[src/rtl/reg_dump_monitor_if.sv]
// Register dump stream: one beat per register, valid/ready handshake.
interface reg_dump_monitor_if #(
  parameter int DATA_W = 32,
  parameter int ADDR_W = 5
);
  logic              valid;
  logic              ready;
  logic [ADDR_W-1:0] idx;
  logic [DATA_W-1:0] data;

  modport master (output valid, idx, data, input ready);
  modport slave  (input valid, idx, data, output ready);
endinterface

[src/rtl/reg_dump_monitor.sv]
// Run monitor for the single-cycle MIPS core: detects end of program and
// then streams the whole register file out through the dump interface.
//
// state  | meaning
// -------+-----------------------------------------------------------
// IDLE   | waiting for start after reset
// RUN    | CPU running; watching PC for end address, stall, watchdog
// READ   | presenting idx on the spare register-file read port
// SEND   | beat held on the dump port until the sink accepts it
// DONE   | dump complete; results held until the next start
module reg_dump_monitor #(
  parameter int DATA_W      = 32,
  parameter int ADDR_W      = 5,
  parameter int PC_W        = 32,
  parameter int STALL_LIMIT = 8,
  parameter int MAX_CYCLES  = 1230
) (
  input  logic                 clk,
  input  logic                 rst,
  input  logic                 start,
  input  logic [PC_W-1:0]      pc,
  input  logic [PC_W-1:0]      end_pc,
  input  logic                 end_pc_en,
  output logic [ADDR_W-1:0]    rf_raddr,
  input  logic [DATA_W-1:0]    rf_rdata,
  reg_dump_monitor_if.master   dump,
  output logic [PC_W-1:0]      final_pc,
  output logic [1:0]           halt_cause,
  output logic [31:0]          cycle_count,
  output logic                 busy,
  output logic                 done
);

  localparam int NUM_REGS = 2 ** ADDR_W;
  localparam logic [ADDR_W-1:0] LAST_IDX   = ADDR_W'(NUM_REGS - 1);
  localparam logic [31:0]       STALL_LAST = 32'(STALL_LIMIT - 1);
  localparam logic [31:0]       WD_LAST    = 32'(MAX_CYCLES - 1);

  typedef enum logic [2:0] {
    S_IDLE,
    S_RUN,
    S_READ,
    S_SEND,
    S_DONE
  } state_t;

  state_t            state;
  state_t            state_nxt;
  logic [PC_W-1:0]   pc_q;
  logic [31:0]       stall_cnt;
  logic [ADDR_W-1:0] idx;
  logic [ADDR_W-1:0] dump_idx_q;
  logic [DATA_W-1:0] dump_data_q;

  logic              pc_same;
  logic              end_hit;
  logic              stall_hit;
  logic              wd_hit;
  logic              halt;
  logic [1:0]        cause;

  // Halt detection on this cycle's PC; earlier conditions win.
  always_comb begin
    pc_same   = (pc == pc_q);
    end_hit   = end_pc_en && (pc == end_pc);
    stall_hit = pc_same && (stall_cnt == STALL_LAST);
    wd_hit    = (cycle_count == WD_LAST);
    halt      = (state == S_RUN) && (end_hit || stall_hit || wd_hit);
    if (end_hit) begin
      cause = 2'd1;
    end else if (stall_hit) begin
      cause = 2'd2;
    end else if (wd_hit) begin
      cause = 2'd3;
    end else begin
      cause = 2'd0;
    end
  end

  // State register.
  always_ff @(posedge clk) begin
    if (rst) begin
      state <= S_IDLE;
    end else begin
      state <= state_nxt;
    end
  end

  // Next-state logic.
  always_comb begin
    state_nxt = state;
    case (state)
      S_IDLE, S_DONE: if (start) state_nxt = S_RUN;
      S_RUN:          if (halt) state_nxt = S_READ;
      S_READ:         state_nxt = S_SEND;
      S_SEND: begin
        if (dump.ready) begin
          state_nxt = (idx == LAST_IDX) ? S_DONE : S_READ;
        end
      end
      default:        state_nxt = S_IDLE;
    endcase
  end

  // Moore outputs; the read port is parked at 0 except during READ.
  always_comb begin
    busy       = (state == S_RUN) || (state == S_READ) || (state == S_SEND);
    done       = (state == S_DONE);
    rf_raddr   = (state == S_READ) ? idx : '0;
    dump.valid = (state == S_SEND);
    dump.idx   = dump_idx_q;
    dump.data  = dump_data_q;
  end

  // Counters, PC history, halt results and the captured dump beat.
  always_ff @(posedge clk) begin
    if (rst) begin
      pc_q        <= '0;
      stall_cnt   <= '0;
      cycle_count <= '0;
      final_pc    <= '0;
      halt_cause  <= '0;
      idx         <= '0;
      dump_idx_q  <= '0;
      dump_data_q <= '0;
    end else begin
      case (state)
        S_IDLE, S_DONE: begin
          if (start) begin
            pc_q        <= pc;
            stall_cnt   <= '0;
            cycle_count <= '0;
            final_pc    <= '0;
            halt_cause  <= '0;
            idx         <= '0;
          end
        end
        S_RUN: begin
          pc_q        <= pc;
          stall_cnt   <= pc_same ? stall_cnt + 32'd1 : 32'd0;
          cycle_count <= cycle_count + 32'd1;
          if (halt) begin
            final_pc   <= pc;
            halt_cause <= cause;
            idx        <= '0;
          end
        end
        S_READ: begin
          dump_data_q <= rf_rdata;
          dump_idx_q  <= idx;
        end
        S_SEND: begin
          // idx stops at the last register; DONE follows its handshake.
          if (dump.ready && (idx != LAST_IDX)) begin
            idx <= idx + ADDR_W'(1);
          end
        end
        default: ;
      endcase
    end
  end

endmodule

[src/flat_wrapper.sv]
// flat-port wrapper written by rule: the top's interface ports become plain ports
module reg_dump_monitor_flat 
#(
  parameter int DATA_W      = 32,
  parameter int ADDR_W      = 5,
  parameter int PC_W        = 32,
  parameter int STALL_LIMIT = 8,
  parameter int MAX_CYCLES  = 1230
)
  (clk, rst, start, pc, end_pc, end_pc_en, rf_raddr, rf_rdata, final_pc, halt_cause, cycle_count, busy, done, dump_valid, dump_idx, dump_data, dump_ready);
  reg_dump_monitor_if #(.DATA_W(DATA_W), .ADDR_W(ADDR_W)) dump_i ();
  input  logic clk;
  input  logic rst;
  input  logic start;
  input  logic [PC_W-1:0] pc;
  input  logic [PC_W-1:0] end_pc;
  input  logic end_pc_en;
  output logic [ADDR_W-1:0] rf_raddr;
  input  logic [DATA_W-1:0] rf_rdata;
  output logic [PC_W-1:0] final_pc;
  output logic [1:0] halt_cause;
  output logic [31:0] cycle_count;
  output logic busy;
  output logic done;
  output wire logic [$bits(dump_i.valid)-1:0] dump_valid;
  output wire logic [$bits(dump_i.idx)-1:0] dump_idx;
  output wire logic [$bits(dump_i.data)-1:0] dump_data;
  input wire logic [$bits(dump_i.ready)-1:0] dump_ready;
  assign dump_valid = dump_i.valid;
  assign dump_idx = dump_i.idx;
  assign dump_data = dump_i.data;
  assign dump_i.ready = dump_ready;
  reg_dump_monitor #(.DATA_W(DATA_W), .ADDR_W(ADDR_W), .PC_W(PC_W), .STALL_LIMIT(STALL_LIMIT), .MAX_CYCLES(MAX_CYCLES)) u_core (.clk(clk), .rst(rst), .start(start), .pc(pc), .end_pc(end_pc), .end_pc_en(end_pc_en), .rf_raddr(rf_raddr), .rf_rdata(rf_rdata), .dump(dump_i), .final_pc(final_pc), .halt_cause(halt_cause), .cycle_count(cycle_count), .busy(busy), .done(done));
endmodule
[config.mk]
export PLATFORM = asap7
export DESIGN_NAME = reg_dump_monitor_flat
export DESIGN_NICKNAME = d
export VERILOG_FILES = /design/src/rtl/reg_dump_monitor_if.sv /design/src/rtl/reg_dump_monitor.sv /design/src/flat_wrapper.sv
export SDC_FILE = /design/constraint.sdc
export NUM_CORES = 1
export LEC_CHECK = 0
export ABC_AREA = 1
export BUFFER_PORTS_ARGS = -buffer_cell BUFx2_ASAP7_75t_R
export CORE_ASPECT_RATIO = 1.5
export CORE_MARGIN = 0.5
export CORE_UTILIZATION = 60
export CORNER = WC
export CTS_CLUSTER_SIZE = 40
export DETAILED_ROUTE_END_ITERATION = 16
export HOLD_SLACK_MARGIN = 8.0
export PLACE_DENSITY = 0.85
export SYNTH_ARGS = -nofsm -noshare
export SYNTH_HDL_FRONTEND = slang
export SYNTH_SLANG_ARGS = --single-unit
[constraint.sdc]
# times in ps, capacitances in fF
create_clock -name clk -period 980 [get_ports clk]
set_clock_uncertainty 10 [all_clocks]
set_input_delay 147 -clock clk [delete_from_list [all_inputs] [get_ports clk]]
set_output_delay 147 -clock clk [all_outputs]
set_load 0.5 [all_outputs]
# Word level (Yosys, flattened, before mapping)
# Cells that the tools add are included.
[word_totals]
regBits = 175
input_bits = 101
out_inout_bits = 111
wordCells = 66
[classes]
n_addsub = 3
n_eq_ne = 14
mux = 24
reduce_logical = 16
[ops]
columns = ["operator", "n"]
rows = [
  ["one-hot mux 32 bit (2 select lines)", 4],
  ["2-to-1 mux 32 bit", 4],
  ["adder 32 x 1 -> 32 bit, second input constant", 2],
  ["== test 32 bit", 2],
  ["== test 32 x 11 -> 1 bit, second input constant", 1],
  ["== test 32 x 3 -> 1 bit, second input constant", 1],
  ["2-to-1 mux 5 bit", 4],
  ["one-hot mux 5 bit (3 select lines)", 1],
  ["2-to-1 mux 3 bit", 4],
  ["one-hot mux 3 bit (4 select lines)", 1],
  ["2-to-1 mux 2 bit", 5],
  ["== test 3 x 2 -> 1 bit, second input constant", 2],
  ["inequality test 2 x 1 -> 1 bit, second input constant", 3],
  ["AND reduction 3 bit", 2],
  ["adder 5 x 1 -> 5 bit, second input constant", 1],
  ["== test 5 bit, second input constant", 1],
  ["inequality test 5 bit, second input constant", 1],
  ["logical AND 1 bit", 4],
  ["logical OR 1 bit", 4],
  ["one-hot mux 2 bit (2 select lines)", 1],
  ["AND reduction 4 bit", 1],
  ["== test 3 x 1 -> 1 bit, second input constant", 1],
  ["== test 3 bit, second input constant", 1],
  ["logical NOT 3 bit", 1],
  ["other kinds (5)", 5],
]

# Longest topological paths before layout
# Gate-level depths: netlist of run 1.
[depth]
word_depth = 7
depth_mapped = 14
ltp_nobuf = 11

# Least setup slack after synthesis of run 1
# Ideal clock, no wire load.
[synth_timing]
path_type = "input port to flip-flop"
startpoint = "in pc[27]"
endpoint = "reg u_core.final_pc[31]"
setup_time_ps = 29.9
t_arrival_ps = 517.3
t_required_ps = 940.1
setup_slack_ps = 422.9
path_stages = 14
n_path_buf = 3
cell_sequence = "BUFx6f XNOR2x2 NOR2x1 NAND2x2 NOR2x1 NAND2x2 NOR2x2 AOI21x1 AOI21x1 BUFx6f INVx8 BUFx12f NAND2x2 AOI21x1"
[synth_via]
elab_chain_cells = 7
elab_cells_between_ends = 9
classes_between = "eq/ne: 3; reduce/logical: 6"
[synth_lines]
columns = ["element", "line_no", "rtl"]
rows = [
  ["start, declared", "flat_wrapper.sv:15", "input logic [PC_W-1:0] pc;"],
  ["== test 32 bit, on equally long branches", "reg_dump_monitor.sv:65, reg_dump_monitor.sv:64", ""],
  ["logical AND 1 bit, on equally long branches", "reg_dump_monitor.sv:65, reg_dump_monitor.sv:66", ""],
  ["logical OR 1 bit (*) (2 in a row)", "reg_dump_monitor.sv:68", "halt = (state == S_RUN) && (end_hit || stall_hit || wd_hit);"],
  ["logical AND 1 bit (*)", "reg_dump_monitor.sv:68", ""],
  ["inequality test 2 x 1 -> 1 bit (no source line) (*)", "--", ""],
  ["AND reduction 3 bit (no source line) (*)", "--", ""],
  ["end signal, assigned", "reg_dump_monitor.sv:143", "final_pc <= pc;"],
  ["end, declared", "reg_dump_monitor.sv:27", "output logic [PC_W-1:0] final_pc,"],
]
# Mark *: on every way between the ends. The rest lies on a longest branch, timed or not.
# A chain may end at the register's enable or synchronous reset.

# Worst setup path in the final report of run 1
[layout_timing]
startpoint = "reg u_core.state[0]"
endpoint = "reg u_core.final_pc[0]"
[layout_via]
elab_chain_cells = 4
elab_cells_between_ends = 10
classes_between = "eq/ne: 4; mux: 1; reduce/logical: 5"
[layout_lines]
columns = ["element", "line_no", "rtl"]
rows = [
  ["start, declared", "reg_dump_monitor.sv:47", "state_t state;"],
  ["start signal, assigned", "reg_dump_monitor.sv:85", "state <= state_nxt;"],
  ["== test 3 bit (tied with other cells)", "reg_dump_monitor.sv:127", "case (state)"],
  ["OR reduction 2 bit or logical AND 1 bit (tied branches)", "reg_dump_monitor.sv:127, reg_dump_monitor.sv:68", ""],
  ["inequality test 2 bit (no source line) (tied with other cells)", "--", ""],
  ["AND reduction 3 bit (no source line)", "--", ""],
]
# Parallel ways exist; a longest one is shown, timed or not.

==> impl_metrics.ini, run 1 <==
[worst_setup_path]
crit_family = buffers and inverters
cp.depth = 8
regToRegSetupSlack_ps = 327
arrival_ps = 758
crit_fanout = 33
crit_buf_inv = 3
crit_chain = INVx1, AND3x1, INVx1, AOI21x1, AOI21x1, INVx8, NAND2x1, AOI21x1
start_kind = register
crit_type = reg2reg
slowest_stage = DFFHQNx1
crit_path_max_incr_delay_ps = 110
startpoint = u_core.state[0]
r2r-end = u_core.final_pc[0]
crit_end = u_core.final_pc[0]
r2r-start = u_core.state[0]
end_kind = register
crit_top_cell = AOI21x1
reg2reg_depth = 8
crit_required_ps = 1084

[sta]
rsz0062_at_grt = no
hold_violations = 0
period_minus_slack_ps = 653
worst_pin_slew_ps = 241
fin_crit_sh = 0.667
setup_viol = 0
max_freq_mhz = 1530
max_slew_margin = 0.248
tns_ps = 0
drv_slew = 0

[worst_hold_path]
min_path_type = in2reg

[detailed_routing]
vias_per_cell = 7.03
num_vias = 11900
drt.antenna.violating_nets = 0
wl_um = 3420
first_pass_iters = 4
wl_per_cell_um = 2.03
drc_errors = 0
first_iter_violations = 220

[power_and_ir_drop]
peakVddDrop_v = 0.00120
p_total_mw = 0.449
p_leak_nw = 2270
p_per_area_nw_per_um2 = 2440

[layout]
finalNonFillerCells = 1686
regArea_um2 = 51.0
diodes = 0
multiInputGateArea_um2 = 96.9
nets = 1624
drive_gt1_frac = 0.333
syn_to_final_growth_pct = 11.0
n_fill_cell = 1403

[place]
io_buffers = 211
dp_hpwl_um = 2630
placed_cells = 1654
gp_congestion = 0.626

[cts]
ctsHoldBuffers = 0
numCtsBuffers = 17
cts_setup_buffers = 0
cts_sinks = 175
clk_pin_slew_worst_paths_ps = 26
h-tree-depth = 4
cts_buffer_depth = 2
cts_tree = built
clockRootBuffer = BUFx4
insertion_delay_ps = 128
cts_resized = 0

[run_status]
outcome = complete, no violations

[synth]
synth_flop_cell = DFFHQNx1
yosysSeqAreaShare = 0.308
synth.distinct_cells = 38
netlist_instances = 1368
ys.warnings.count = 1
syn_area_per_cell_um2 = 0.121
synthArstFlopShare = 0
syn_area_um2 = 166
synth_seq_cells = 175
synth_nets = 1469

[die]
die_w_um = 14.6
core_area_um2 = 273
ios = 212
fp.dieH_um = 21.3
row_count = 75
die-area_um2 = 311
start_util = 0.606

[global_route]
overflow = 0
grt_pass1_wl_um = 5400
grt_max_degree = 63
grt_usage = 0.135
grt_pass1_vias = 11500

[flow_run]
cap_violations = 0
==> cells in the mapped netlist, drive strengths merged, types with 23 or more instances <==
cell,count,share of area
AND2,45,0.024
AND3,60,0.032
AND4,30,0.018
AO21,59,0.031
AOI21,96,0.068
BUF,83,0.047
DFFHQN,175,0.31
INV,224,0.060
NAND2,166,0.099
NAND3,51,0.049
NOR2,108,0.058
OA21,90,0.055
OR3,23,0.012
XNOR2,30,0.029
XOR2,39,0.038
==> cells in the final DEF (no fill, tap or decap), types with 2 or more instances in the layout <==
master,count
AOI22x1,22
AND4x1,30
AO21x1,59
BUFx5,5
INVx5,2
OAI21x1,19
XNOR2x2,25
AND3x1,59
INVx2,3
NAND2x1,133
BUFx4f,6
AOI211x1,4
NAND2x2,33
AO32x1,3
AND5x1,3
OA211x2,14
INVx1,219
BUFx2,216
AOI21x1,96
NOR2x2,3
AND2x4,2
OR3x1,23
BUFx10,18
OR2x2,5
DFFHQNx1,175
AND2x2,43
NAND3x1,51
NOR2x1,105
XOR2x2,39
NOR3x1,5
OAI22x1,7
INVx3,3
OA21x2,90
OR4x1,4
XNOR2x1,5
==> sequential cells by signal (all words and copies together), names as in the netlist <==
name and count:
u_core.cycle_count 32, u_core.dump.data 32, u_core.dump.idx 5, u_core.final_pc 32, u_core.halt_cause 2, u_core.idx 5
u_core.pc_q 32, u_core.stall_cnt 32, u_core.state 3
==> per-layer routing <==
metal | routed length [µm] | up-vias | track usage
M7 | 0 | - | 0
M6 | 0 | 0 | 0
M2 | 1080 | 6345 | 0.255
M5 | 122 | 0 | 0.0420
M3 | 1900 | 697 | 0.315
M4 | 317 | 117 | 0.0366
M1 | - | 4699 | -
==> metrics by stage <==
step / area (µm²) / util / setup WS [ps] / hold WS, ps
finish: 184 / 0.672 / 327 / 43.2
global route: 184 / 0.672 / 304 / 33.2
CTS: 184 / 0.672 / 325 / 39.7
detailed placement: 178 / 0.653 / 247 / 82.7
global placement: 178 / 0.653 / 253 / 81.4
floorplan: 166 / - / 423 / 77.0
==> power breakdown <==
| group | leakage [nW] | internal, mW | switching, mW | total, mW |
|---|---|---|---|---|
| clock | 99.3 | 0.0756 | 0.0625 | 0.138 |
| sequential | 454 | 0.183 | 0.00681 | 0.190 |
| combinational | 1710 | 0.0481 | 0.0710 | 0.121 |
| total | 2270 | 0.306 | 0.140 | 0.449 |
==> area by class of cell <==
type | count | share of cell area
well taps | 150 | 0.0238
repair buffers | 219 | 0.0881
multi-input cells | 886 | 0.527
clock buffers | 27 | 0.0251
inverters | 224 | 0.0543
clock inverters | 5 | 0.00381
flip-flops and latches | 175 | 0.278
==> worst min path at each step <==
| stage | slack [ps] | startpoint | cells after the start | end |
|---|---|---|---|---|
| 4_1_cts | 40 | rf_rdata[26] | 2 | u_core.dump.data[26] |
| 2_1_floorplan | 77 | u_core.stall_cnt[12] | 1 | u_core.stall_cnt[12] |
| 6_report | 43 | rf_rdata[19] | 2 | u_core.dump.data[19] |
| 5_1_grt | 33 | rf_rdata[19] | 2 | u_core.dump.data[19] |
| 3_5_place_dp | 83 | u_core.stall_cnt[12] | 1 | u_core.stall_cnt[12] |
| 3_3_place_gp | 81 | u_core.stall_cnt[12] | 1 | u_core.stall_cnt[12] |
==> cell families (layout without fill, tap and decap cells) <==
kind of cell	Yosys count	in the layout	share of synthesized area
simple gates	501	501	0.306
compound gates	316	316	0.211
buf+inv	307	475	0.107
xor+xnor	69	69	0.0673
flops	175	175	0.308
No activity file was read; power rests on OpenSTA's default activity.
==> run 2: changes to the inputs <==
--- a/config.mk
+++ b/config.mk
@@ -9,12 +9,12 @@
 export BUFFER_PORTS_ARGS = -buffer_cell BUFx2_ASAP7_75t_R
 export CORE_ASPECT_RATIO = 1.5
 export CORE_MARGIN = 0.5
-export CORE_UTILIZATION = 60
+export CORE_UTILIZATION = 52
 export CORNER = WC
 export CTS_CLUSTER_SIZE = 40
 export DETAILED_ROUTE_END_ITERATION = 16
 export HOLD_SLACK_MARGIN = 8.0
-export PLACE_DENSITY = 0.85
+export PLACE_DENSITY = 0.79
 export SYNTH_ARGS = -nofsm -noshare
 export SYNTH_HDL_FRONTEND = slang
 export SYNTH_SLANG_ARGS = --single-unit
==> constraint.sdc (replaced) <==
# times in ps, capacitances in fF
create_clock -name clk -period 540 [get_ports clk]
set_clock_uncertainty 10 [all_clocks]
set_input_delay 81 -clock clk [delete_from_list [all_inputs] [get_ports clk]]
set_output_delay 81 -clock clk [all_outputs]
set_load 0.5 [all_outputs]
==> run 2 against run 1 <==
Against the previous run:
- non-clock buffer count is 137 higher
- setup slack worse by 310 ps
- first-iteration DRC count is 5.0% lower
- utilization decreased by 4.0 points
- sequential power is 81% higher
- critical endpoint is now u_core.final_pc[13]
- largest power group is now clock
- highest routed layer is now M7
==> impl_metrics.ini, run 2 (same netlist as run 1, synthesis figures left out) <==
[run_status]
outcome = complete, no violations

[worst_setup_path]
slowest_stage = DFFHQNx1
crit_top_cell = AOI21x1
crit_type = reg2reg
crit_chain = XOR2x2, AND2x2, NAND2x1, NOR2x1, NAND2x1, NOR2x2, AOI21x1, AOI21x1, BUFx6f, BUFx2, NAND3x1, AOI21x1
arrival_ps = 602
end_kind = register
crit_required_ps = 616
crit_family = simple AND/OR/NAND/NOR gates
start_kind = register
crit_buf_inv = 2
crit_fanout = 6
crit_path_max_incr_delay_ps = 88

[sta]
rsz0062_at_grt = no
worst_hold_slack_ps = 9.61
hold_violations = 0
period_minus_slack_ps = 526
worst_pin_slew_ps = 193
setup_viol = 0
max_slew_margin = 0.398
drv_slew = 0
fin_crit_sh = 0.975
max_freq_mhz = 1900

[global_route]
grt_pass1_vias = 12400
grt_pass1_wl_um = 5890
grt_usage = 0.128
overflow = 0
grt_max_degree = 55

[layout]
drive_gt1_frac = 0.389
layout_common_cells = BUFx2 (327), INVx1 (218), DFFHQNx1 (175)
diodes = 0
fin_area_um2 = 198
final_common_cell = BUFx2
nets = 1761
syn_to_final_growth_pct = 19.8

[detailed_routing]
num_vias = 12500
drt.antenna.violating_nets = 0
vias_per_cell = 6.82
wl_m3_um = 2080
first_iter_violations = 209
wl_m4_um = 327
wl_m2_um = 1170
drc_errors = 0
first_pass_iters = 4
wl_per_cell_um = 2.03
wl_um = 3710

[power_and_ir_drop]
p_per_area_nw_per_um2 = 4760
peakVddDrop_v = 0.00239
p_leak_nw = 2530

[place]
dpl_cell_area_um2 = 186
io_buffers = 211
dp_hpwl_um = 2880
gp_congestion = 0.633

[cts]
numCtsBuffers = 17
clockRootBuffer = BUFx8
insertion_delay_ps = 118
clk_pin_slew_worst_paths_ps = 22
h-tree-depth = 4
cts_sinks = 175
cts_tree = built
cts_buffer_depth = 2

[die]
row_count = 80
ios = 212
core_area_um2 = 314
start_util = 0.528
die-area_um2 = 356
die_w_um = 15.6
fp.dieH_um = 22.9

[flow_run]
cap_violations = 0

[worst_hold_path]
min_path_type = in2reg
==> run 2: changes by cell type in the layout (fill, tap and decap cells not counted), moves of 2 or more <==
cell / before / now
BUFx2: 216 / 327
BUFx10: 18 / 1
BUFx6f: 0 / 17
BUFx16f: 0 / 16
BUFx3: 0 / 9
BUFx4f: 6 / 2
CKINVDCx5p33: 0 / 3
BUFx24: 0 / 2
BUFx5: 5 / 3
INVx6: 0 / 2
==> run 2: area by class of cell <==
class / count / area (µm²)
Multi-Input combinational cell: 886 / 97.0
Fill cell: 1555 / 115
Sequential cell: 175 / 51.0
Inverter: 224 / 9.99
Tap cell: 160 / 4.67
Clock inverter: 10 / 1.65
Timing Repair Buffer: 356 / 27.5
Clock buffer: 22 / 6.62
==> run 2: worst paths after layout <==
| check | from | to | depth (start not counted) | slack (ps) |
|---|---|---|---|---|
| min reg2reg | u_core.stall_cnt[12] | u_core.stall_cnt[12] | 1 | 83 |
| max reg2reg | u_core.pc_q[12] | u_core.final_pc[13] | 12 | 14 |
| max | u_core.pc_q[12] | u_core.final_pc[13] | 12 | 14 |
| min | pc[28] | u_core.final_pc[28] | 3 | 10 |
==> run 2: tightest hold or removal path, stage by stage <==
cell     delay, ps
BUFx2           32
NAND3x1         26
AOI21x1         14
==> run 2: through the flow <==
step                      std cells  setup TNS (ps)  setup WS (ps)   util  power (mW)
after floorplan                1368               0           48.9      -       0.544
after global routing           1833               0          0.758  0.632       0.968
final                          1833               0           13.7  0.632       0.944
after CTS                      1828               0           11.8  0.631       0.946
after detailed placement       1752           -74.5          -8.57  0.594       0.593
after global placement         1752           -15.9          -3.60  0.594       0.591
==> run 2: timing repair <==
action | 4_1_cts | 5_1_grt
setup buffers | 0 | 4
hold buffers | 44 | 1
setup endpoints to repair | 5 | 9
pin swaps | 0 | 2
gates resized for setup | 2 | 1
endpoints found under the hold margin | 55 | 2
==> run 2: power by group <==
group          leakage, nW  internal [mW]  total [mW]  switching (mW)
Sequential             454          0.333       0.344          0.0115
Combinational         1910          0.107       0.247           0.137
Clock                  162          0.215       0.353           0.137
==> run 2: layer usage <==
layer / global-route usage / part of all wire
M3: 0.300 / 0.56
M2: 0.236 / 0.31
M4: 0.0392 / 0.088
M5: 0.0375 / 0.035
M6: 0 / 0
M7: 0 / 0.0016
